This run uses the IHP SG13G2 PDK with a modified .lib file. The gates' delay, capacitance and power values were changed, so the results differ from those of the original IHP SG13G2. The other PDK files (.lef, .gds, wire RC) are unchanged.

--- src/rtl/elc_scan_controller.sv ---
// elc_scan_controller: N-floor SCAN elevator controller with timed travel/door phases and alerts; ports clk, reset, req_vec, over_time, over_weight, [emergency when ELC_EMERGENCY_EN] -> current_floor, direction, moving, door_open, complete, door_alert, weight_alert, pending
module elc_scan_controller #(
  parameter int NUM_FLOORS    = 8,
  parameter int TRAVEL_CYCLES = 4,
  parameter int DOOR_CYCLES   = 6
) (
  input  logic                  clk,
  input  logic                  reset,
  input  logic [NUM_FLOORS-1:0] req_vec,
  input  logic                  over_time,
  input  logic                  over_weight,
`ifdef ELC_EMERGENCY_EN
  input  logic                  emergency,
`endif
  output logic [NUM_FLOORS-1:0] current_floor,
  output logic                  direction,
  output logic                  moving,
  output logic                  door_open,
  output logic                  complete,
  output logic                  door_alert,
  output logic                  weight_alert,
  output logic [NUM_FLOORS-1:0] pending
);
  localparam int TMAX = TRAVEL_CYCLES > DOOR_CYCLES ? TRAVEL_CYCLES : DOOR_CYCLES;
  localparam int TW = $clog2(TMAX + 1);
  localparam logic [TW-1:0] T_MOVE = TW'(TRAVEL_CYCLES - 1);
  localparam logic [TW-1:0] T_DOOR = TW'(DOOR_CYCLES - 1);
  localparam logic [TW-1:0] T_ONE = TW'(1);
  localparam logic [NUM_FLOORS-1:0] ONE = NUM_FLOORS'(1);
  typedef enum logic [1:0] {IDLE, MOVE, DOOR_OPEN} state_t;
  state_t state_q, state_d;
  logic [NUM_FLOORS-1:0] floor_q, floor_d, pending_q, pending_d, req_eff, p_all, nf, serviced;
  logic [TW-1:0] timer_q, timer_d;
  logic dir_q, dir_d, complete_q, complete_d, moving_q, moving_d, door_open_q, door_open_d;
  logic door_alert_q, door_alert_d, weight_alert_q, weight_alert_d, emg;
  logic [1:0] ch;
`ifdef ELC_EMERGENCY_EN
  assign emg = emergency;
`else
  assign emg = 1'b0;
`endif
  // {any pending strictly ahead or behind, next direction}; bits above f are ~((f<<1)-1), below are f-1
  function automatic logic [1:0] choose(input logic [NUM_FLOORS-1:0] p, input logic [NUM_FLOORS-1:0] f, input logic d);
    logic up, dn;
    up = |(p & ~((f << 1) - ONE));
    dn = |(p & (f - ONE));
    choose = {up | dn, ((d ? up : dn) || !(up | dn)) ? d : ~d};
  endfunction
  always_comb begin
    state_d  = state_q;
    floor_d  = floor_q;
    dir_d    = dir_q;
    timer_d  = timer_q;
    complete_d = 1'b0;
    serviced = '0;
    req_eff  = emg ? '0 : req_vec;
    p_all    = pending_q | req_eff;
    nf       = dir_q ? floor_q << 1 : floor_q >> 1;
    ch       = 2'b00;
    case (state_q)
      IDLE: begin
        if (emg) begin
          state_d = floor_q[0] ? DOOR_OPEN : MOVE;
          timer_d = floor_q[0] ? T_DOOR : T_MOVE;
          dir_d   = floor_q[0] ? dir_q : 1'b0;
        end else if (!over_weight && |(p_all & floor_q)) begin
          state_d    = DOOR_OPEN;
          timer_d    = T_DOOR;
          complete_d = 1'b1;
          serviced   = floor_q;
        end else if (!over_weight && |p_all) begin
          ch      = choose(p_all, floor_q, dir_q);
          state_d = MOVE;
          dir_d   = ch[0];
          timer_d = T_MOVE;
        end
      end
      MOVE: begin
        if (timer_q != '0) begin
          timer_d = timer_q - T_ONE;
        end else begin
          floor_d = nf;
          if (emg) begin
            state_d = nf[0] ? DOOR_OPEN : MOVE;
            timer_d = nf[0] ? T_DOOR : T_MOVE;
            dir_d   = 1'b0;
          end else if (|(p_all & nf)) begin
            state_d    = DOOR_OPEN;
            timer_d    = T_DOOR;
            complete_d = 1'b1;
            serviced   = nf;
          end else begin
            ch      = choose(p_all, nf, dir_q);
            state_d = ch[1] ? MOVE : IDLE;
            dir_d   = ch[0];
            timer_d = T_MOVE;
          end
        end
      end
      DOOR_OPEN: begin
        // requests for the open floor are absorbed here without a new complete pulse
        serviced = floor_q;
        if (emg) begin
          state_d = floor_q[0] ? DOOR_OPEN : MOVE;
          timer_d = floor_q[0] ? T_DOOR : T_MOVE;
          dir_d   = floor_q[0] ? dir_q : 1'b0;
        end else if (|(req_eff & floor_q)) begin
          timer_d = T_DOOR;
        end else if (!over_time && !over_weight) begin
          if (timer_q != '0) begin
            timer_d = timer_q - T_ONE;
          end else begin
            ch      = choose(p_all, floor_q, dir_q);
            state_d = ch[1] ? MOVE : IDLE;
            dir_d   = ch[0];
            timer_d = T_MOVE;
          end
        end
      end
      default: state_d = IDLE;
    endcase
    pending_d      = emg ? '0 : p_all & ~serviced;
    moving_d       = state_d == MOVE;
    door_open_d    = state_d == DOOR_OPEN;
    door_alert_d   = (state_q == DOOR_OPEN && over_time) || (emg && state_d == DOOR_OPEN && floor_d[0]);
    weight_alert_d = over_weight && state_q != MOVE;
  end
  always_ff @(posedge clk) begin
    if (reset) begin
      state_q        <= IDLE;
      floor_q        <= ONE;
      dir_q          <= 1'b1;
      pending_q      <= '0;
      timer_q        <= '0;
      complete_q     <= 1'b0;
      moving_q       <= 1'b0;
      door_open_q    <= 1'b0;
      door_alert_q   <= 1'b0;
      weight_alert_q <= 1'b0;
    end else begin
      state_q        <= state_d;
      floor_q        <= floor_d;
      dir_q          <= dir_d;
      pending_q      <= pending_d;
      timer_q        <= timer_d;
      complete_q     <= complete_d;
      moving_q       <= moving_d;
      door_open_q    <= door_open_d;
      door_alert_q   <= door_alert_d;
      weight_alert_q <= weight_alert_d;
    end
  end
  assign current_floor = floor_q;
  assign direction     = dir_q;
  assign moving        = moving_q;
  assign door_open     = door_open_q;
  assign complete      = complete_q;
  assign door_alert    = door_alert_q;
  assign weight_alert  = weight_alert_q;
  assign pending       = pending_q;
endmodule
--- config.mk ---
export PLATFORM = ihp-sg13g2
export DESIGN_NAME = elc_scan_controller
export DESIGN_NICKNAME = d
export VERILOG_FILES = /design/src/rtl/elc_scan_controller.sv
export SDC_FILE = /design/constraint.sdc
export NUM_CORES = 1
export LEC_CHECK = 0
export BUFFER_PORTS_ARGS = -buffer_cell sg13g2_buf_2
export CAP_MARGIN = 15
export CORE_UTILIZATION = 29
export DETAILED_ROUTE_END_ITERATION = 8
export LIB_FILES = /design/modified/sg13g2_stdcell_typ_1p20V_25C.lib
export PLACE_DENSITY = 0.44
export SLEW_MARGIN = 20
export SYNTH_ARGS = -nofsm -noshare
export SYNTH_HDL_FRONTEND = slang
export SYNTH_SLANG_ARGS = --single-unit
--- constraint.sdc ---
create_clock -name clk -period 2.3 [get_ports clk]
set_input_delay 0.23 -clock clk [delete_from_list [all_inputs] [get_ports clk]]
set_output_delay 0.23 -clock clk [all_outputs]
set_load 0.005 [all_outputs]
--- ihp-sg13g2_excerpts/config.mk ---
# Some lines of ihp-sg13g2/config.mk
# A value set with ?= is a default, which the design's own settings replace.
export DONT_USE_CELLS += \
sg13g2_lgcp_1 \
sg13g2_sighold \
sg13g2_slgcp_1 \
sg13g2_dfrbp_2
export IO_PLACER_V ?= Metal2
export IO_PLACER_H ?= Metal3
export MIN_ROUTING_LAYER    ?= Metal2
export MAX_ROUTING_LAYER    ?= Metal5
--- ihp-sg13g2_excerpts/tech.lef ---
# Some lines of ihp-sg13g2/lef/sg13g2_tech.lef
LAYER Metal2
  TYPE ROUTING ;
  DIRECTION VERTICAL ;
  PITCH 0.48 ;
  WIDTH 0.20 ;
END Metal2
LAYER Metal3
  TYPE ROUTING ;
  DIRECTION HORIZONTAL ;
  PITCH 0.42 ;
  WIDTH 0.20 ;
END Metal3
LAYER Metal4
  TYPE ROUTING ;
  DIRECTION VERTICAL ;
  PITCH 0.48 ;
  WIDTH 0.20 ;
END Metal4
LAYER Metal5
  TYPE ROUTING ;
  DIRECTION HORIZONTAL ;
  PITCH 0.42 ;
  WIDTH 0.20 ;
END Metal5
# Some lines of ihp-sg13g2/lef/sg13g2_stdcell.lef
SITE CoreSite
  CLASS CORE ;
  SIZE 0.48 BY 3.78 ;
END CoreSite
--- ihp-sg13g2_excerpts/setRC.tcl ---
# Some lines of ihp-sg13g2/setRC.tcl
# Resistance in kohm and capacitance in pF, per um of wire. Final timing uses extracted values instead.
set_layer_rc -layer Metal2 -resistance 2.53519E-03 -capacitance 1.69121E-04
set_layer_rc -layer Metal3 -resistance 1.54329E-03 -capacitance 1.82832E-04
set_layer_rc -layer Metal4 -resistance 6.31424E-04 -capacitance 1.66454E-04
set_layer_rc -layer Metal5 -resistance 6.84051E-04 -capacitance 8.57431E-05
set_wire_rc -signal -resistance 2.07259E-03 -capacitance 1.73072E-04
set_wire_rc -clock -resistance 2.48603E-03 -capacitance 1.44812E-04
--- ihp-sg13g2_excerpts/modified/cells.lib ---
/* Modified .lib (not the original IHP SG13G2 values) */
/* Excerpt of the modified library that the flow read. It holds, for a selection of cell families,
   the type with the most instances after synthesis of run 1. Some cells of the worst setup path
   after layout of run 1 are included. Delay tables are given for some arcs of that path, cut to the
   rows and columns near its slews and loads. Of an arc's conditions, only those that set its delay
   on the path are kept. Further tables are examples, with their first few index points only.
   Everything else is left out. */
/* /design/modified/sg13g2_stdcell_typ_1p20V_25C.lib (modified) */
library (sg13g2_stdcell_typ_1p20V_25C) {
  delay_model : table_lookup;
  capacitive_load_unit (1,pf);
  leakage_power_unit : "1pW";
  time_unit : "1ns";
  voltage_unit : "1V";
  input_threshold_pct_fall : 50;
  input_threshold_pct_rise : 50;
  nom_voltage : 1.2;
  output_threshold_pct_fall : 50;
  output_threshold_pct_rise : 50;
  slew_lower_threshold_pct_fall : 20;
  slew_lower_threshold_pct_rise : 20;
  slew_upper_threshold_pct_fall : 80;
  slew_upper_threshold_pct_rise : 80;
  power_lut_template (POWER_7x7ds1) {
    variable_1 : input_transition_time;
    variable_2 : total_output_net_capacitance;
  }
  lu_table_template (TIMING_DELAY_7x7ds1) {
    variable_1 : input_net_transition;
    variable_2 : total_output_net_capacitance;
  }
  power_lut_template (passive_POWER_7x1ds1) {
    variable_1 : input_transition_time;
  }
  cell (sg13g2_a21oi_1) {
    area : 9.072;
    cell_leakage_power : 45.7908;
    pin (Y) {
      direction : "output";
      function : "!((A1*A2)+B1)";
      timing () {
        related_pin : "A2";
        timing_sense : negative_unate;
        timing_type : combinational;
        cell_fall (TIMING_DELAY_7x7ds1) {
          index_1 ("0.0966, 0.174");
          index_2 ("0.001, 0.0234");
          values ( \
            "0.0841292, 0.203676", \
            "0.106089, 0.241191" \
          );
        }
      }
    }
    pin (A1) {
      direction : "input";
      capacitance : 0.00198919;
      rise_capacitance : 0.00197071;
      fall_capacitance : 0.00200767;
    }
    pin (A2) {
      direction : "input";
      capacitance : 0.00201266;
      rise_capacitance : 0.00204324;
      fall_capacitance : 0.00198209;
    }
    pin (B1) {
      direction : "input";
      capacitance : 0.00189967;
      rise_capacitance : 0.00194621;
      fall_capacitance : 0.00185314;
    }
  }
  cell (sg13g2_and2_1) {
    area : 9.072;
    cell_leakage_power : 68.805;
    pin (X) {
      direction : "output";
      function : "(A*B)";
    }
    pin (A) {
      direction : "input";
      capacitance : 0.00188149;
      rise_capacitance : 0.00188283;
      fall_capacitance : 0.00188015;
    }
    pin (B) {
      direction : "input";
      capacitance : 0.00187673;
      rise_capacitance : 0.00191623;
      fall_capacitance : 0.00183723;
    }
  }
  cell (sg13g2_and4_1) {
    area : 14.5152;
    pin (X) {
      direction : "output";
      function : "(A*B*C*D)";
      timing () {
        related_pin : "B";
        timing_sense : positive_unate;
        timing_type : combinational;
        cell_rise (TIMING_DELAY_7x7ds1) {
          index_1 ("0.0966, 0.174, 0.3294");
          index_2 ("0.001, 0.0234");
          values ( \
            "0.27483, 0.420954", \
            "0.31598, 0.46466", \
            "0.379902, 0.533747" \
          );
        }
      }
    }
    pin (A) {
      direction : "input";
      capacitance : 0.00175363;
      rise_capacitance : 0.00174374;
      fall_capacitance : 0.00176352;
    }
    pin (B) {
      direction : "input";
      capacitance : 0.00184688;
      rise_capacitance : 0.00187239;
      fall_capacitance : 0.00182137;
    }
    pin (C) {
      direction : "input";
      capacitance : 0.00184348;
      rise_capacitance : 0.00187588;
      fall_capacitance : 0.00181108;
    }
    pin (D) {
      direction : "input";
      capacitance : 0.00184937;
      rise_capacitance : 0.00188875;
      fall_capacitance : 0.00180998;
    }
  }
  cell (sg13g2_buf_1) {
    area : 7.2576;
    cell_leakage_power : 70.6029;
    pin (X) {
      direction : "output";
      function : "A";
      timing () {
        related_pin : "A";
        timing_sense : positive_unate;
        timing_type : combinational;
        cell_rise (TIMING_DELAY_7x7ds1) {
          index_1 ("0.0186, 0.0966, 0.174, 0.3294");
          index_2 ("0.001, 0.0234, 0.039");
          values ( \
            "0.0725633, 0.16836, 0.231981", \
            "0.121142, 0.217873, 0.281598", \
            "0.15153, 0.249337, 0.312941", \
            "0.194046, 0.295948, 0.359432" \
          );
        }
      }
    }
    pin (A) {
      direction : "input";
      capacitance : 0.00149384;
      rise_capacitance : 0.0015132;
      fall_capacitance : 0.00147447;
    }
  }
  cell (sg13g2_dfrbpq_1) {
    area : 48.9888;
    cell_leakage_power : 280.784;
    pin (Q) {
      direction : "output";
      function : "IQ";
    }
    pin (CLK) {
      direction : "input";
      capacitance : 0.00199417;
      rise_capacitance : 0.00213793;
      fall_capacitance : 0.00182645;
      internal_power () {
        rise_power (passive_POWER_7x1ds1) {
          index_1 ("0.0186, 0.0966, 0.174");
          values ( \
            "0.0143608, 0.0138587, 0.013893" \
          );
        }
      }
    }
    pin (D) {
      direction : "input";
      capacitance : 0.00102213;
      rise_capacitance : 0.00101486;
      fall_capacitance : 0.0010294;
    }
    pin (RESET_B) {
      direction : "input";
      capacitance : 0.0036624;
      rise_capacitance : 0.00366954;
      fall_capacitance : 0.00365643;
    }
    ff (IQ,IQN) {
      clear : "RESET_B'";
      clocked_on : "CLK";
      next_state : "D";
    }
  }
  cell (sg13g2_dfrbpq_2) {
    area : 50.8032;
    pin (Q) {
      direction : "output";
      function : "IQ";
      timing () {
        related_pin : "CLK";
        timing_sense : non_unate;
        timing_type : rising_edge;
        cell_fall (TIMING_DELAY_7x7ds1) {
          index_1 ("0.0186, 0.0966, 0.174");
          index_2 ("0.001, 0.0468, 0.078");
          values ( \
            "0.27021, 0.371254, 0.428049", \
            "0.331084, 0.432012, 0.488869", \
            "0.372095, 0.473014, 0.529878" \
          );
        }
      }
    }
    pin (CLK) {
      direction : "input";
      capacitance : 0.00200092;
      rise_capacitance : 0.00214493;
      fall_capacitance : 0.00183291;
    }
    pin (D) {
      direction : "input";
      capacitance : 0.00102476;
      rise_capacitance : 0.0010176;
      fall_capacitance : 0.00103193;
    }
    pin (RESET_B) {
      direction : "input";
      capacitance : 0.00369412;
      rise_capacitance : 0.00370158;
      fall_capacitance : 0.0036879;
    }
    ff (IQ,IQN) {
      clear : "RESET_B'";
      clocked_on : "CLK";
      next_state : "D";
    }
  }
  cell (sg13g2_inv_1) {
    area : 5.4432;
    cell_leakage_power : 45.9923;
    pin (Y) {
      direction : "output";
      function : "!(A)";
      timing () {
        related_pin : "A";
        timing_sense : negative_unate;
        timing_type : combinational;
        cell_fall (TIMING_DELAY_7x7ds1) {
          index_1 ("0.0186, 0.0966, 0.174");
          index_2 ("0.001, 0.0234, 0.039");
          values ( \
            "0.0365862, 0.132753, 0.196159", \
            "0.0730189, 0.216844, 0.286087", \
            "0.0927485, 0.279487, 0.360956" \
          );
        }
      }
    }
    pin (A) {
      direction : "input";
      capacitance : 0.00209324;
      rise_capacitance : 0.00213102;
      fall_capacitance : 0.00205547;
    }
  }
  cell (sg13g2_mux2_1) {
    area : 18.144;
    cell_leakage_power : 189.681;
    pin (X) {
      direction : "output";
      function : "(!S*A0)+(S*A1)";
    }
    pin (A0) {
      direction : "input";
      capacitance : 0.00233566;
      rise_capacitance : 0.00237133;
      fall_capacitance : 0.00229999;
    }
    pin (A1) {
      direction : "input";
      capacitance : 0.00242307;
      rise_capacitance : 0.0024586;
      fall_capacitance : 0.00238755;
    }
    pin (S) {
      direction : "input";
      capacitance : 0.00424226;
      rise_capacitance : 0.00428114;
      fall_capacitance : 0.00420339;
    }
  }
  cell (sg13g2_mux2_2) {
    area : 19.9584;
    pin (X) {
      direction : "output";
      function : "(!S*A0)+(S*A1)";
      timing () {
        related_pin : "S";
        timing_sense : negative_unate;
        timing_type : combinational;
        when : "(A0 * !A1)";
        cell_rise (TIMING_DELAY_7x7ds1) {
          index_1 ("0.0186, 0.0966");
          index_2 ("0.001, 0.0468");
          values ( \
            "0.215636, 0.346933", \
            "0.272147, 0.40355" \
          );
        }
      }
    }
    pin (A0) {
      direction : "input";
      capacitance : 0.00232855;
      rise_capacitance : 0.0023617;
      fall_capacitance : 0.00229538;
    }
    pin (A1) {
      direction : "input";
      capacitance : 0.00241523;
      rise_capacitance : 0.0024485;
      fall_capacitance : 0.00238195;
    }
    pin (S) {
      direction : "input";
      capacitance : 0.00423543;
      rise_capacitance : 0.00427442;
      fall_capacitance : 0.00419643;
    }
  }
  cell (sg13g2_nand2b_1) {
    area : 9.072;
    cell_leakage_power : 84.8879;
    pin (Y) {
      direction : "output";
      function : "!(!A_N*B)";
    }
    pin (A_N) {
      direction : "input";
      capacitance : 0.00172648;
      rise_capacitance : 0.00174952;
      fall_capacitance : 0.00170344;
    }
    pin (B) {
      direction : "input";
      capacitance : 0.00232953;
      rise_capacitance : 0.00242066;
      fall_capacitance : 0.00223842;
    }
  }
  cell (sg13g2_nand4_1) {
    area : 10.8864;
    pin (Y) {
      direction : "output";
      function : "!(A*B*C*D)";
      timing () {
        related_pin : "B";
        timing_sense : negative_unate;
        timing_type : combinational;
        cell_rise (TIMING_DELAY_7x7ds1) {
          index_1 ("0.0186, 0.0966");
          index_2 ("0.001, 0.0234");
          values ( \
            "0.0374921, 0.113588", \
            "0.0718644, 0.165806" \
          );
        }
      }
    }
    pin (A) {
      direction : "input";
      capacitance : 0.00221069;
      rise_capacitance : 0.0022349;
      fall_capacitance : 0.00218648;
    }
    pin (B) {
      direction : "input";
      capacitance : 0.00231796;
      rise_capacitance : 0.00239237;
      fall_capacitance : 0.00224354;
    }
    pin (C) {
      direction : "input";
      capacitance : 0.00233238;
      rise_capacitance : 0.00241658;
      fall_capacitance : 0.00224818;
    }
    pin (D) {
      direction : "input";
      capacitance : 0.00230949;
      rise_capacitance : 0.00240338;
      fall_capacitance : 0.00221561;
    }
  }
  cell (sg13g2_nor2_1) {
    area : 7.2576;
    cell_leakage_power : 38.974;
    pin (Y) {
      direction : "output";
      function : "!(A+B)";
      timing () {
        related_pin : "A";
        timing_sense : negative_unate;
        timing_type : combinational;
        cell_rise (TIMING_DELAY_7x7ds1) {
          index_1 ("0.0186, 0.0966, 0.174");
          index_2 ("0.001, 0.0234, 0.039");
          values ( \
            "0.049918, 0.205771, 0.312608", \
            "0.0780766, 0.242808, 0.350004", \
            "0.0933769, 0.275123, 0.383687" \
          );
        }
      }
      internal_power () {
        related_pin : "B";
        rise_power (POWER_7x7ds1) {
          index_1 ("0.0186, 0.0966");
          index_2 ("0.001, 0.0234");
          values ( \
            "0.00218997, 0.00259958", \
            "0.00210819, 0.00235125" \
          );
        }
      }
    }
    pin (A) {
      direction : "input";
      capacitance : 0.00206766;
      rise_capacitance : 0.00204828;
      fall_capacitance : 0.00208704;
    }
    pin (B) {
      direction : "input";
      capacitance : 0.00198496;
      rise_capacitance : 0.00203508;
      fall_capacitance : 0.00193483;
    }
  }
  cell (sg13g2_o21ai_1) {
    area : 9.072;
    cell_leakage_power : 98.7792;
    pin (Y) {
      direction : "output";
      function : "!((A1+A2)*B1)";
      timing () {
        related_pin : "A2";
        timing_sense : negative_unate;
        timing_type : combinational;
        cell_rise (TIMING_DELAY_7x7ds1) {
          index_1 ("0.0186, 0.0966, 0.174");
          index_2 ("0.001, 0.0234");
          values ( \
            "0.0801228, 0.296419", \
            "0.120419, 0.345229", \
            "0.148703, 0.392909" \
          );
        }
      }
      internal_power () {
        related_pin : "B1";
        rise_power (POWER_7x7ds1) {
          index_1 ("0.0186, 0.0966, 0.174");
          index_2 ("0.001, 0.0234, 0.039");
          values ( \
            "0.00186423, 0.00242956, 0.00242117", \
            "0.00169541, 0.00216974, 0.00221264", \
            "0.00185863, 0.00201051, 0.0021606" \
          );
        }
      }
    }
    pin (A1) {
      direction : "input";
      capacitance : 0.00246123;
      rise_capacitance : 0.00252885;
      fall_capacitance : 0.00239361;
    }
    pin (A2) {
      direction : "input";
      capacitance : 0.00243864;
      rise_capacitance : 0.0025751;
      fall_capacitance : 0.00230217;
    }
    pin (B1) {
      direction : "input";
      capacitance : 0.00234303;
      rise_capacitance : 0.00240872;
      fall_capacitance : 0.00227734;
    }
  }
  cell (sg13g2_or2_1) {
    area : 9.072;
    cell_leakage_power : 81.5754;
    pin (X) {
      direction : "output";
      function : "(A+B)";
      timing () {
        related_pin : "A";
        timing_sense : positive_unate;
        timing_type : combinational;
        cell_rise (TIMING_DELAY_7x7ds1) {
          index_1 ("0.0186, 0.0966");
          index_2 ("0.001, 0.0234, 0.039");
          values ( \
            "0.076095, 0.16516, 0.223795", \
            "0.126266, 0.216038, 0.274744" \
          );
        }
      }
    }
    pin (A) {
      direction : "input";
      capacitance : 0.00249344;
      rise_capacitance : 0.00248389;
      fall_capacitance : 0.00250297;
    }
    pin (B) {
      direction : "input";
      capacitance : 0.00232009;
      rise_capacitance : 0.00237245;
      fall_capacitance : 0.00226772;
    }
  }
  cell (sg13g2_tiehi) {
    area : 7.2576;
    cell_leakage_power : 37.1623;
    pin (L_HI) {
      direction : "output";
      function : "1";
    }
  }
  cell (sg13g2_xnor2_1) {
    area : 14.5152;
    cell_leakage_power : 103.227;
    pin (Y) {
      direction : "output";
      function : "!(A^B)";
      timing () {
        related_pin : "A";
        timing_sense : non_unate;
        timing_type : combinational;
        cell_rise (TIMING_DELAY_7x7ds1) {
          index_1 ("0.0186, 0.0966, 0.174");
          index_2 ("0.001, 0.0234, 0.039");
          values ( \
            "0.0723468, 0.247932, 0.367542", \
            "0.108977, 0.290715, 0.410809", \
            "0.131733, 0.327668, 0.448799" \
          );
        }
      }
    }
    pin (A) {
      direction : "input";
      capacitance : 0.00404769;
      rise_capacitance : 0.00407159;
      fall_capacitance : 0.00402379;
    }
    pin (B) {
      direction : "input";
      capacitance : 0.00366358;
      rise_capacitance : 0.00367892;
      fall_capacitance : 0.00364825;
    }
  }
}
# results with the modified .lib
# The excerpt's cells in the synthesized netlist of run 1
[synth_cell_usage]
columns = ["lib_cell", "count", "area_um2"]
rows = [
  ["nor2_1", 49, 355.6],
  ["o21ai_1", 32, 290.3],
  ["a21oi_1", 27, 244.9],
  ["dfrbpq_1", 25, 1224.7],
  ["nand2b_1", 17, 154.2],
  ["buf_1", 17, 123.4],
  ["or2_1", 14, 127.0],
  ["nand4_1", 10, 108.9],
  ["inv_1", 10, 54.4],
  ["mux2_1", 6, 108.9],
  ["and2_1", 4, 36.3],
  ["and4_1", 3, 43.5],
  ["mux2_2", 2, 39.9],
  ["xnor2_1", 2, 29.0],
  ["tiehi", 1, 7.3],
  ["other types (19)", 98, 1101.0],
  ["all cells", 317, 4049.4],
]

# Worst setup path after layout of run 1, arc by arc
# With extracted wires. A load is pins plus wire; the timer also models wire resistance, so a delay can differ from the table's value at that load.
[layout_launch]
kind = "register -> register"
launch_clock_arrival_ns = 0.2936
[layout_arcs]
columns = ["lib_cell", "arc", "edges", "wire_delay_in_ns", "in_slew_ns", "output_load_pF", "cell_delay_ns"]
rows = [
  ["dfrbpq_2", "CLK->Q", "rise->fall", 0.0000, 0.0752, 0.0211, 0.3585],
  ["buf_1", "A->X", "fall->fall", 0.0002, 0.0726, 0.0051, 0.1252],
  ["mux2_2", "S->X", "fall->rise", 0.0000, 0.0396, 0.0225, 0.2924],
  ["buf_1", "A->X", "rise->rise", 0.0002, 0.1138, 0.0074, 0.1557],
  ["inv_1", "A->Y", "rise->fall", 0.0001, 0.0612, 0.0104, 0.1078],
  ["nand4_1", "B->Y", "fall->rise", 0.0001, 0.0829, 0.0035, 0.0760],
  ["and4_1", "D->X", "rise->rise", 0.0000, 0.0597, 0.0091, 0.3225],
  ["and4_1", "B->X", "rise->rise", 0.0001, 0.1103, 0.0031, 0.2958],
  ["a21oi_1", "A1->Y", "rise->fall", 0.0000, 0.0719, 0.0028, 0.0786],
  ["o21ai_1", "A2->Y", "fall->rise", 0.0000, 0.0686, 0.0036, 0.1320],
  ["a21oi_1", "A2->Y", "rise->fall", 0.0000, 0.1126, 0.0020, 0.0943],
]
[layout_path_end]
arrival_ns = 2.3333
required_ns = 2.3994
path_slack_ns = 0.0660

# results with the modified .lib
==> impl_table.tex, run 1 <==
\begin{tabular}{lr}
\hline
Metric & Value \\
\hline
\multicolumn{2}{l}{\textbf{Synth}} \\
\quad Post-synth design cell area & 0.00405 sq mm \\
\quad Avg Cell Area, Syn & 12.8 sq um \\
\quad Primary FF master, synth & dfrbpq\_1 \\
\quad Cell with the most instances after synthesis & nor2\_1 \\
\quad Post-Synthesis Cells & 317 \\
\quad Warnings, synthesis & 1 \\
\quad Commonest cells in the synthesized netlist & nor2\_1, o21ai\_1, a21oi\_1, dfrbpq\_1 \\
\quad Post-synthesis cell type with the largest combined area & dfrbpq\_1 \\
\quad Yosys cell types & 34 \\
\quad FF+latch count, synth & 25 \\
\quad Portion of synthesized cell area occupied by the leading cell type & 0.302 \\
\quad Register area share after synthesis & 0.302 \\
\quad Biggest area contributors in the synthesized netlist & dfrbpq\_1, nor2\_1, o21ai\_1 \\
\multicolumn{2}{l}{\textbf{Setup path}} \\
\quad Reg-to-Reg Start & direction\$\_SDFFE\_PP1P\_ \\
\quad Ordered list of cells on the worst path & buf\_1 > mux2\_2 > buf\_1 > inv\_1 > nand4\_1 > and4\_1 > and4\_1 > a21oi\_1 > o21ai\_1 > a21oi\_1 \\
\quad Largest delay contributor family on the critical path & simple AND/OR/NAND/NOR gates \\
\quad CP max stage cell & dfrbpq\_2 \\
\quad WP buf/inv & 3 \\
\quad Flop-to-flop setup slack & 0.07 ns \\
\quad Critical Path Start Type & flip-flop \\
\quad Category of the worst setup path capture point & flip-flop \\
\quad Data required time of the critical path & 2.40 ns \\
\quad Depth of the worst register-to-register path & 10 \\
\quad FF-to-FF End & moving\$\_SDFF\_PP0\_ \\
\quad Largest stage delay, worst path & 0.36 ns \\
\quad WS Path Type & flip-flop to flip-flop \\
\quad Highest net fanout along the worst path & 5 \\
\quad CP arrival & 2.33 ns \\
\quad Critical Path Source & direction\$\_SDFFE\_PP1P\_ \\
\multicolumn{2}{l}{\textbf{Pwr}} \\
\quad Switching power summed over all nets & 0.000457 W \\
\quad Net switching share of the total power & 0.251 \\
\quad Cell Int Power & 0.00136 W \\
\quad Fraction of power consumed by combinational cells & 0.381 \\
\quad Cell leakage power & 335 nW \\
\quad Power density over the cells & 360 mW/mm\^{}2 \\
\quad Max IR drop VDD & 4.51 mV \\
\quad Reg power frac & 0.499 \\
\quad Clk network pwr share & 0.120 \\
\multicolumn{2}{l}{\textbf{Routing}} \\
\quad Wire length per cell & 25.4 um \\
\quad Metal3 routed wirelength & 5520 um \\
\quad Metal2 wire length & 5140 um \\
\quad DRC violations left & 0 \\
\quad Routed length on Metal4 & 351 um \\
\quad Final antenna-violating net count & 0 \\
\quad DRC marker count from the first detailed-route iteration & 143 \\
\quad Via total after detailed routing & 2616 \\
\quad Detailed-router iteration count before antenna repair & 4 \\
\quad Average vias per placed instance & 6.04 \\
\quad Routed wire length & 11000 um \\
\multicolumn{2}{l}{\textbf{Die}} \\
\quad Die boundary width & 153 um \\
\quad Tapcells & 0 \\
\quad Area of the die & 0.0235 sq mm \\
\quad Number of top-level pins & 34 \\
\quad Row cnt & 30 \\
\quad Floorplan core area & 0.0133 sq mm \\
\quad Die H & 153 um \\
\quad Initial Util & 0.304 \\
\multicolumn{2}{l}{\textbf{Place}} \\
\quad Detail Placement HPWL & 9030 um \\
\quad Worst slack at placement & 0.0414 ns \\
\quad Final weighted congestion in routability-driven placement & 0.479 \\
\quad Count of port buffers added during placement & 33 \\
\multicolumn{2}{l}{\textbf{Global routing}} \\
\quad Final global-route overflow total & 0 \\
\quad Global-route usage over all layers & 0.0646 \\
\quad Vias in the first global route & 2642 \\
\quad Global-route wire length before repair & 17200 um \\
\quad Number of antenna violations at the first check in global routing & 0 \\
\quad Maximum number of pins on one net before global-route repair & 9 \\
\multicolumn{2}{l}{\textbf{Timing}} \\
\quad Number of max-fanout violations in the final report & 0 \\
\quad Setup repair after global routing missed its margin & true \\
\quad Max Clock Skew & 0.00512 ns \\
\quad Post-Route Hold Slack & 0.229 ns \\
\quad Period minus WS final & 2.23 ns \\
\quad Final hold violation count & 0 \\
\quad Share of the clock period used by the worst path after layout & 0.971 \\
\quad Setup Viol. Count Final & 0 \\
\quad Headroom to the max-slew limit & 0.856 \\
\quad Peak clock frequency supported by timing & 448 MHz \\
\quad Pins Over Slew Limit & 0 \\
\quad Post-layout worst setup margin & 0.0660 ns \\
\quad Transition at the pin with the smallest max-transition slack & 0.362 ns \\
\multicolumn{2}{l}{\textbf{Layout}} \\
\quad Area grow syn2layout & 24.8\% \\
\quad Ratio of cells with drive above 1 in the final layout & 0.164 \\
\quad Layout net count & 444 \\
\quad Antenna diode count & 0 \\
\multicolumn{2}{l}{\textbf{CTS}} \\
\quad Number of clock sinks seen by CTS & 25 \\
\quad CTS Hold Bufs & 0 \\
\quad Worst-path clk slew & 0.08 ns \\
\quad Max Buffers Root-to-Sink & 2 \\
\quad Clock latency at the later pin of the worst-skew pair & 0.29 ns \\
\quad TritonCTS clock tree & done \\
\quad Inserted Clock Buffers & 5 \\
\quad Library cell used as clock root buffer & buf\_4 \\
\quad H-tree depth & 2 \\
\multicolumn{2}{l}{\textbf{Min path}} \\
\quad Hold Path Class & input port to flip-flop \\
\quad Sink of the worst hold path & door\_alert\$\_SDFF\_PP0\_ \\
\quad Hold path depth & 3 \\
\quad Start point of the worst min-delay path & over\_time \\
\multicolumn{2}{l}{\textbf{Run status}} \\
\quad Result of the run & finished clean \\
\multicolumn{2}{l}{\textbf{Flow run}} \\
\quad Reported max-cap violation count & 0 \\
\hline
\end{tabular}
-- final cells by class --
| type | instances | area, sq um |
|---|---|---|
| clock inverters | 3 | 16.3 |
| fillers | 918 | 8280 |
| clock buffers | 5 | 72.6 |
| tie cells | 25 | 181 |
| flip-flops and latches | 25 | 1240 |
| multi-input cells | 259 | 2580 |
| inverters | 10 | 54.4 |
| repair buffers | 106 | 911 |
-- power by group through the flow --
stage	clock network (W)	logic [W]	registers, W
2_1_floorplan	0	0.000425	0.000905
3_3_place_gp	0	0.000656	0.000922
3_5_place_dp	0	0.000647	0.000922
4_1_cts	0.000232	0.000650	0.000905
5_1_grt	0.000245	0.000781	0.000916
6_report	0.000218	0.000694	0.000909
-- what timing repair did --
item	CTS	global route
pin swaps	0	17
endpoints found under the setup margin	2	15
resized for setup	1	22
setup buffers	0	15
-- kinds of logic (layout without fill, tap and decap cells) --
group / count (synthesis) / count (layout) / share of synthesized area
AOI/OAI and AO/OA: 88 / 88 / 0.224
xor gates and xnor gates: 3 / 3 / 0.0108
buffers and inverters: 32 / 124 / 0.0690
DFF: 25 / 25 / 0.302
muxes: 8 / 8 / 0.0367
other: 1 / 25 / 0.00179
and+or+nand+nor: 160 / 160 / 0.355
-- sequential cells by signal, indices dropped and copies added, names as in the netlist --
name and cells:
current_floor 8, pending 8, door_open 1, timer_q 3
moving 1, door_alert 1, complete 1, direction 1
weight_alert 1
-- tightest hold or removal path, stage by stage --
cell and delay (ns):
buf_2 0.09, inv_1 0.08, nor3_1 0.07
-- through the flow --
step | total power, W | cell area (sq um) | TNS (ns) | instances | util
2_1_floorplan | 0.00133 | 4220 | 0 | 341 | -
3_3_place_gp | 0.00158 | 4740 | 0 | 410 | 0.356
3_5_place_dp | 0.00157 | 4740 | 0 | 410 | 0.356
4_1_cts | 0.00179 | 4830 | 0 | 418 | 0.362
5_1_grt | 0.00194 | 5050 | -0.231 | 433 | 0.379
6_report | 0.00182 | 5050 | 0 | 433 | 0.379
-- how the worst max path moves through the flow --
stage	slack [ns]	cells past startpoint	endpoint
finish	0.07	10	moving$_SDFF_PP0_
global route	-0.09	9	moving$_SDFF_PP0_
CTS	0.02	8	direction$_SDFFE_PP1P_
detailed placement	0.04	10	timer_q[1]$_SDFFE_PP0P_
global placement	0.07	10	timer_q[1]$_SDFFE_PP0P_
floorplan	0.16	9	moving$_SDFF_PP0_
-- routing by layer --
metal / global-route usage / part of all wire / vias to the layer above
Metal1: - / - / 1367
Metal2: 0.145 / 0.47 / 1194
Metal3: 0.116 / 0.50 / 55
Metal4: 0 / 0.032 / 0
Metal5: 0 / 0 / -
-- cell usage in the layout (no fill, tap or decap), types with 2 or more instances in the layout --
cell	instances
a21o_1	6
a21oi_1	27
a221oi_1	13
a22oi_1	10
and2_1	2
and2_2	2
and3_1	2
and4_1	3
buf_1	56
buf_2	44
buf_4	9
buf_8	2
dfrbpq_1	19
dfrbpq_2	6
inv_1	13
mux2_1	6
mux2_2	2
nand2_1	16
nand2b_1	17
nand3_1	8
nand4_1	10
nor2_1	49
nor2b_1	5
nor3_1	15
nor4_1	3
nor4_2	4
o21ai_1	32
or2_1	14
or3_1	3
or4_1	4
tiehi	25
xnor2_1	2
No activity file was read; power rests on OpenSTA's default activity.
==> inputs of run 2 (changes only) <==
CORE_UTILIZATION = 59   (was 29)
PLACE_DENSITY = 0.81   (was 0.44)
# results with the modified .lib
==> impl_table.tex, run 2 (same netlist as run 1, synthesis figures left out) <==
\begin{tabular}{lr}
\hline
Metric & Value \\
\hline
\multicolumn{2}{l}{\textbf{Global routing}} \\
\quad Global-route wire length before repair & 16100 um (was 17200 um) \\
\quad Maximum number of pins on one net before global-route repair & 9 (unchanged) \\
\quad Number of antenna violations at the first check in global routing & 0 (unchanged) \\
\quad Global-route usage over all layers & 0.101 (was 0.0646) \\
\quad Final global-route overflow total & 0 (unchanged) \\
\quad Vias in the first global route & 2537 (was 2642) \\
\multicolumn{2}{l}{\textbf{Die}} \\
\quad Floorplan core area & 0.00655 sq mm (was 0.0133 sq mm) \\
\quad Row cnt & 21 (was 30) \\
\quad Tapcells & 0 (unchanged) \\
\quad Area of the die & 0.0139 sq mm (was 0.0235 sq mm) \\
\quad Initial Util & 0.618 (was 0.304) \\
\quad Die boundary width & 118 um (was 153 um) \\
\quad Number of top-level pins & 34 (unchanged) \\
\quad Die H & 118 um (was 153 um) \\
\multicolumn{2}{l}{\textbf{Pwr}} \\
\quad Clk network pwr share & 0.114 (was 0.120) \\
\quad Power density over the cells & 365 mW/mm\^{}2 (was 360 mW/mm\^{}2) \\
\quad Net switching share of the total power & 0.253 (was 0.251) \\
\quad Cell leakage power & 75.7 nW (was 335 nW) \\
\quad Max IR drop VDD & 4.74 mV (was 4.51 mV) \\
\quad Total power draw & 0.00181 W (was 0.00182 W) \\
\quad Fraction of power consumed by combinational cells & 0.383 (was 0.381) \\
\quad Cell Int Power & 0.00135 W (was 0.00136 W) \\
\quad Switching power summed over all nets & 0.000457 W (about the same) \\
\quad Reg power frac & 0.503 (was 0.499) \\
\multicolumn{2}{l}{\textbf{Routing}} \\
\quad Final antenna-violating net count & 0 (unchanged) \\
\quad Via total after detailed routing & 2741 (was 2616) \\
\quad Routed wire length & 10200 um (was 11000 um) \\
\quad Detailed-router iteration count before antenna repair & 4 (unchanged) \\
\quad DRC marker count from the first detailed-route iteration & 363 (was 143) \\
\quad Wire length per cell & 24.3 um (was 25.4 um) \\
\quad Average vias per placed instance & 6.56 (was 6.04) \\
\quad DRC violations left & 0 (unchanged) \\
\multicolumn{2}{l}{\textbf{Timing}} \\
\quad Number of max-fanout violations in the final report & 0 (unchanged) \\
\quad Post-layout worst setup margin & 0.0647 ns (was 0.0660 ns) \\
\quad Final hold violation count & 0 (unchanged) \\
\quad Max Clock Skew & 0.0163 ns (was 0.00512 ns) \\
\quad Setup Viol. Count Final & 0 (unchanged) \\
\quad Setup repair after global routing missed its margin & true (unchanged) \\
\quad Headroom to the max-slew limit & 0.866 (was 0.856) \\
\quad Share of the clock period used by the worst path after layout & 0.972 (was 0.971) \\
\quad Peak clock frequency supported by timing & 447 MHz (was 448 MHz) \\
\quad Period minus WS final & 2.24 ns (was 2.23 ns) \\
\quad Transition at the pin with the smallest max-transition slack & 0.337 ns (was 0.362 ns) \\
\quad Pins Over Slew Limit & 0 (unchanged) \\
\multicolumn{2}{l}{\textbf{Setup path}} \\
\quad Critical Path Start Type & flip-flop (unchanged) \\
\quad Data required time of the critical path & 2.41 ns (was 2.40 ns) \\
\quad CP arrival & 2.34 ns (was 2.33 ns) \\
\quad Highest net fanout along the worst path & 5 (unchanged) \\
\quad Category of the worst setup path capture point & flip-flop (unchanged) \\
\quad WS Path Type & flip-flop to flip-flop (unchanged) \\
\multicolumn{2}{l}{\textbf{Layout}} \\
\quad Leading cell types in the layout, fill and taps excluded & nor2\_1, buf\_2, buf\_1 (was buf\_1, nor2\_1, buf\_2) \\
\quad Area grow syn2layout & 22.4\% (was 24.8\%) \\
\quad Cell area after layout & 0.00496 sq mm (was 0.00505 sq mm) \\
\quad Post-layout utilization of the core & 0.756 (was 0.379) \\
\quad Layout net count & 429 (was 444) \\
\quad Most common library cell in the layout ignoring fill and taps & nor2\_1 (was buf\_1) \\
\quad Antenna diode count & 0 (unchanged) \\
\quad Ratio of cells with drive above 1 in the final layout & 0.167 (was 0.164) \\
\multicolumn{2}{l}{\textbf{CTS}} \\
\quad Number of clock sinks seen by CTS & 25 (unchanged) \\
\quad H-tree depth & 2 (unchanged) \\
\quad TritonCTS clock tree & done (unchanged) \\
\quad Max Buffers Root-to-Sink & 2 (unchanged) \\
\quad Inserted Clock Buffers & 5 (unchanged) \\
\quad Clock latency at the later pin of the worst-skew pair & 0.30 ns (was 0.29 ns) \\
\quad CTS Hold Bufs & 0 (unchanged) \\
\quad Worst-path clk slew & 0.08 ns (about the same) \\
\quad Library cell used as clock root buffer & buf\_4 (unchanged) \\
\multicolumn{2}{l}{\textbf{Run status}} \\
\quad Result of the run & finished clean (unchanged) \\
\multicolumn{2}{l}{\textbf{Place}} \\
\quad Detail Placement HPWL & 8020 um (was 9030 um) \\
\quad Worst slack at placement & 0.0230 ns (was 0.0414 ns) \\
\quad Count of port buffers added during placement & 33 (unchanged) \\
\quad Final weighted congestion in routability-driven placement & 0.486 (was 0.479) \\
\quad Placed Instance Area & 0.00466 sq mm (was 0.00474 sq mm) \\
\multicolumn{2}{l}{\textbf{Min path}} \\
\quad Hold Path Class & input port to flip-flop (unchanged) \\
\multicolumn{2}{l}{\textbf{Flow run}} \\
\quad Reported max-cap violation count & 0 (unchanged) \\
\hline
\end{tabular}
## run 2: per-stage QoR
step                hold slack (ns)  TNS (ns)  cells
CTS                           0.203         0    409
global placement              0.474         0    401
global route                  0.201   -0.0737    418
finish                        0.206         0    418
detailed placement            0.473         0    401
floorplan                     0.381         0    341
## run 2: final timing paths
kind | end | slack, ns | depth (start not counted) | startpoint
hold reg to reg | timer_q[1]$_SDFFE_PP0P_ | 0.50 | 2 | timer_q[1]$_SDFFE_PP0P_
setup / recovery | moving$_SDFF_PP0_ | 0.06 | 10 | direction$_SDFFE_PP1P_
setup reg to reg | moving$_SDFF_PP0_ | 0.06 | 10 | direction$_SDFFE_PP1P_
hold / removal | door_alert$_SDFF_PP0_ | 0.21 | 3 | over_time
## run 2: cell type report
class	count	area, sq um
Tie cell	25	181
Inverter	10	54.4
Timing Repair Buffer	91	818
Fill cell	334	1600
Multi-Input combinational cell	259	2580
Clock buffer	5	72.6
Clock inverter	3	16.3
Sequential cell	25	1230
## run 2: critical path: stages, from the launching register on
cell	delay, ns
dfrbpq_2	0.37
mux2_2	0.34
buf_4	0.16
a221oi_1	0.14
buf_1	0.17
nor2_1	0.05
a22oi_1	0.16
and4_1	0.35
a21oi_1	0.08
o21ai_1	0.13
a21oi_1	0.10
## run 2: power by group through the flow
stage                     Sequential, W  Clock (W)  Combinational (W)
after CTS                      0.000903   0.000212           0.000625
final                          0.000908   0.000207           0.000692
after floorplan                0.000905          0           0.000425
after global routing           0.000914   0.000230           0.000767
after global placement         0.000917          0           0.000607
after detailed placement       0.000918          0           0.000620
## run 2: timing repair
action,CTS,global route
gates resized for setup,2,29
setup buffers,0,9
endpoints found under the setup margin,2,11
pin swaps,1,16
cloned,0,0
endpoints found under the hold margin,0,0
## run 2: routing by layer
metal | GRT usage | wire length, um | up-vias
Metal3 | 0.156 | 4460 | 162
Metal5 | 0 | 2 | -
Metal2 | 0.261 | 4860 | 1239
Metal1 | - | - | 1338
Metal4 | 0.00205 | 834 | 2
==> inputs of run 3 (changes only) <==
CELL_PAD_IN_SITES_DETAIL_PLACEMENT = 0   (was unset)
CELL_PAD_IN_SITES_GLOBAL_PLACEMENT = 2   (was unset)
CORE_UTILIZATION = 36   (was 59)
PLACE_DENSITY = 0.8   (was 0.81)
# results with the modified .lib
==> impl_table.tex, run 3 (same netlist as run 1, synthesis figures left out) <==
\begin{tabular}{lr}
\hline
Metric & Value \\
\hline
\multicolumn{2}{l}{\textbf{Run status}} \\
\quad Result of the run & finished clean (unchanged) \\
\multicolumn{2}{l}{\textbf{Layout}} \\
\quad Layout fillers & 705 (was 334) \\
\quad Leading cell types in the layout, fill and taps excluded & nor2\_1, buf\_1, buf\_2 (was nor2\_1, buf\_2, buf\_1) \\
\quad Most common library cell in the layout ignoring fill and taps & nor2\_1 (unchanged) \\
\quad Post-layout utilization of the core & 0.467 (was 0.756) \\
\quad Ratio of cells with drive above 1 in the final layout & 0.178 (was 0.167) \\
\quad Antenna diode count & 0 (unchanged) \\
\quad Area used by multi-input combinational logic & 0.00261 sq mm (was 0.00258 sq mm) \\
\quad Seq. cell area & 0.00124 sq mm (was 0.00123 sq mm) \\
\quad Cell area after layout & 0.00503 sq mm (was 0.00496 sq mm) \\
\quad Area grow syn2layout & 24.2\% (was 22.4\%) \\
\quad Layout net count & 433 (was 429) \\
\multicolumn{2}{l}{\textbf{Die}} \\
\quad Number of top-level pins & 34 (unchanged) \\
\quad Tapcells & 0 (unchanged) \\
\quad Die boundary width & 141 um (was 118 um) \\
\quad Area of the die & 0.0199 sq mm (was 0.0139 sq mm) \\
\quad Initial Util & 0.376 (was 0.618) \\
\quad Floorplan core area & 0.0108 sq mm (was 0.00655 sq mm) \\
\quad Row cnt & 27 (was 21) \\
\quad Die H & 141 um (was 118 um) \\
\multicolumn{2}{l}{\textbf{Global routing}} \\
\quad Maximum number of pins on one net before global-route repair & 9 (unchanged) \\
\quad Global-route wire length before repair & 16400 um (was 16100 um) \\
\quad Global-route usage over all layers & 0.0725 (was 0.101) \\
\quad Vias in the first global route & 2567 (was 2537) \\
\quad Final global-route overflow total & 0 (unchanged) \\
\quad Number of antenna violations at the first check in global routing & 0 (unchanged) \\
\multicolumn{2}{l}{\textbf{Setup path}} \\
\quad Category of the worst setup path capture point & flip-flop (unchanged) \\
\quad Highest net fanout along the worst path & 5 (unchanged) \\
\quad Critical Path Start Type & flip-flop (unchanged) \\
\quad CP max stage cell & mux2\_2 (was dfrbpq\_2) \\
\quad CP arrival & 2.27 ns (was 2.34 ns) \\
\quad Crit-path most repeated cell & a21oi\_1 (unchanged) \\
\quad Ordered list of cells on the worst path & mux2\_2 > buf\_1 > nor4\_2 > mux2\_1 > and4\_1 > a21oi\_1 > o21ai\_1 > a21oi\_1 (was mux2\_2 > buf\_4 > a221oi\_1 > buf\_1 > nor2\_1 > a22oi\_1 > and4\_1 > a21oi\_1 > o21ai\_1 > a21oi\_1) \\
\quad Largest stage delay, worst path & 0.38 ns (was 0.37 ns) \\
\quad Data required time of the critical path & 2.39 ns (was 2.41 ns) \\
\quad Largest delay contributor family on the critical path & multiplexers (was compound AO/OA/AOI/OAI gates) \\
\quad WS Path Type & flip-flop to flip-flop (unchanged) \\
\quad WP buf/inv & 1 (was 2) \\
\multicolumn{2}{l}{\textbf{Place}} \\
\quad Placed Instance Area & 0.00466 sq mm (about the same) \\
\quad Worst slack at placement & -0.0239 ns (was 0.0230 ns) \\
\quad Detail Placement HPWL & 8370 um (was 8020 um) \\
\quad Final weighted congestion in routability-driven placement & 0.481 (was 0.486) \\
\quad Count of port buffers added during placement & 33 (unchanged) \\
\multicolumn{2}{l}{\textbf{Timing}} \\
\quad Transition at the pin with the smallest max-transition slack & 0.306 ns (was 0.337 ns) \\
\quad Peak clock frequency supported by timing & 459 MHz (was 447 MHz) \\
\quad Share of the clock period used by the worst path after layout & 0.948 (was 0.972) \\
\quad Pins Over Slew Limit & 0 (unchanged) \\
\quad Period minus WS final & 2.18 ns (was 2.24 ns) \\
\quad Setup repair after global routing missed its margin & true (unchanged) \\
\quad Final hold violation count & 0 (unchanged) \\
\quad Setup Viol. Count Final & 0 (unchanged) \\
\quad Post-layout worst setup margin & 0.120 ns (was 0.0647 ns) \\
\quad Max Clock Skew & 0.0198 ns (was 0.0163 ns) \\
\quad Headroom to the max-slew limit & 0.878 (was 0.866) \\
\quad Number of max-fanout violations in the final report & 0 (unchanged) \\
\multicolumn{2}{l}{\textbf{Routing}} \\
\quad Via total after detailed routing & 2591 (was 2741) \\
\quad DRC violations left & 0 (unchanged) \\
\quad DRC marker count from the first detailed-route iteration & 162 (was 363) \\
\quad Routed wire length & 10500 um (was 10200 um) \\
\quad Wire length per cell & 25.0 um (was 24.3 um) \\
\quad Average vias per placed instance & 6.14 (was 6.56) \\
\quad Detailed-router iteration count before antenna repair & 4 (unchanged) \\
\quad Final antenna-violating net count & 0 (unchanged) \\
\multicolumn{2}{l}{\textbf{Pwr}} \\
\quad Cell Int Power & 0.00135 W (about the same) \\
\quad Fraction of power consumed by combinational cells & 0.380 (was 0.383) \\
\quad Max IR drop VDD & 4.76 mV (was 4.74 mV) \\
\quad Clk network pwr share & 0.116 (was 0.114) \\
\quad Switching power summed over all nets & 0.000448 W (was 0.000457 W) \\
\quad Net switching share of the total power & 0.249 (was 0.253) \\
\quad Cell leakage power & 234 nW (was 75.7 nW) \\
\quad Reg power frac & 0.504 (was 0.503) \\
\quad Power density over the cells & 358 mW/mm\^{}2 (was 365 mW/mm\^{}2) \\
\multicolumn{2}{l}{\textbf{CTS}} \\
\quad Clock latency at the later pin of the worst-skew pair & 0.30 ns (about the same) \\
\quad Max Buffers Root-to-Sink & 2 (unchanged) \\
\quad Inserted Clock Buffers & 5 (unchanged) \\
\quad Worst-path clk slew & 0.06 ns (was 0.08 ns) \\
\quad Library cell used as clock root buffer & buf\_4 (unchanged) \\
\quad H-tree depth & 2 (unchanged) \\
\quad Number of clock sinks seen by CTS & 25 (unchanged) \\
\quad TritonCTS clock tree & done (unchanged) \\
\multicolumn{2}{l}{\textbf{Flow run}} \\
\quad Reported max-cap violation count & 0 (unchanged) \\
\multicolumn{2}{l}{\textbf{Min path}} \\
\quad Hold Path Class & input port to flip-flop (unchanged) \\
\hline
\end{tabular}
==> run 3: cell types whose count changed in the layout (fill, tap and decap cells not counted), moves of 2 or more <==
cell / before / now
buf_1: 40 / 47
buf_4: 9 / 6
dfrbpq_1: 21 / 18
dfrbpq_2: 4 / 7
nor4_1: 3 / 1
nor4_2: 4 / 6
==> run 3: metrics by stage <==
stage                     cells  hold WS (ns)  power (W)  setup TNS (ns)
after floorplan             341         0.381    0.00133               0
after global placement      400         0.430    0.00156        -0.00878
after detailed placement    400         0.430    0.00156         -0.0239
after CTS                   408         0.139    0.00177        -0.00511
after global routing        422         0.140    0.00192         -0.0319
final                       422         0.154    0.00180               0
==> run 3: area by class of cell <==
class / instances / share of cell area
clock buffers: 5 / 0.0144
clock inverters: 3 / 0.00325
inverters: 10 / 0.0112
multi-input cells: 259 / 0.518
flip-flops and latches: 25 / 0.246
tie cells: 25 / 0.0361
repair buffers: 95 / 0.171
==> run 3: what timing repair did <==
item                       CTS  global route
setup buffers                0            14
pin swaps                    0            12
cloned                       0             0
hold buffers                 0             0
gates resized for setup      3            33
setup endpoints to repair    3            14
==> run 3: routing by layer <==
metal | routed length, um | track usage
Metal4 | 381 | 0
Metal3 | 5060 | 0.123
Metal2 | 5090 | 0.172
Metal5 | 7 | 0
==> run 3: worst paths after layout <==
kind,cells after the start,slack [ns],endpoint,from
max reg2reg,8,0.12,moving$_SDFF_PP0_,direction$_SDFFE_PP1P_
min reg2reg,1,0.45,complete$_SDFF_PP0_,door_open$_SDFF_PP0_
max,8,0.12,moving$_SDFF_PP0_,direction$_SDFFE_PP1P_
min,2,0.15,door_open$_SDFF_PP0_,reset
==> run 3: power groups by stage <==
stage                     sequential [W]  combinational (W)  clock (W)
after global placement          0.000920           0.000643          0
after floorplan                 0.000905           0.000425          0
after detailed placement        0.000920           0.000637          0
after global routing            0.000913           0.000765   0.000239
final                           0.000908           0.000683   0.000209
after CTS                       0.000904           0.000641   0.000221
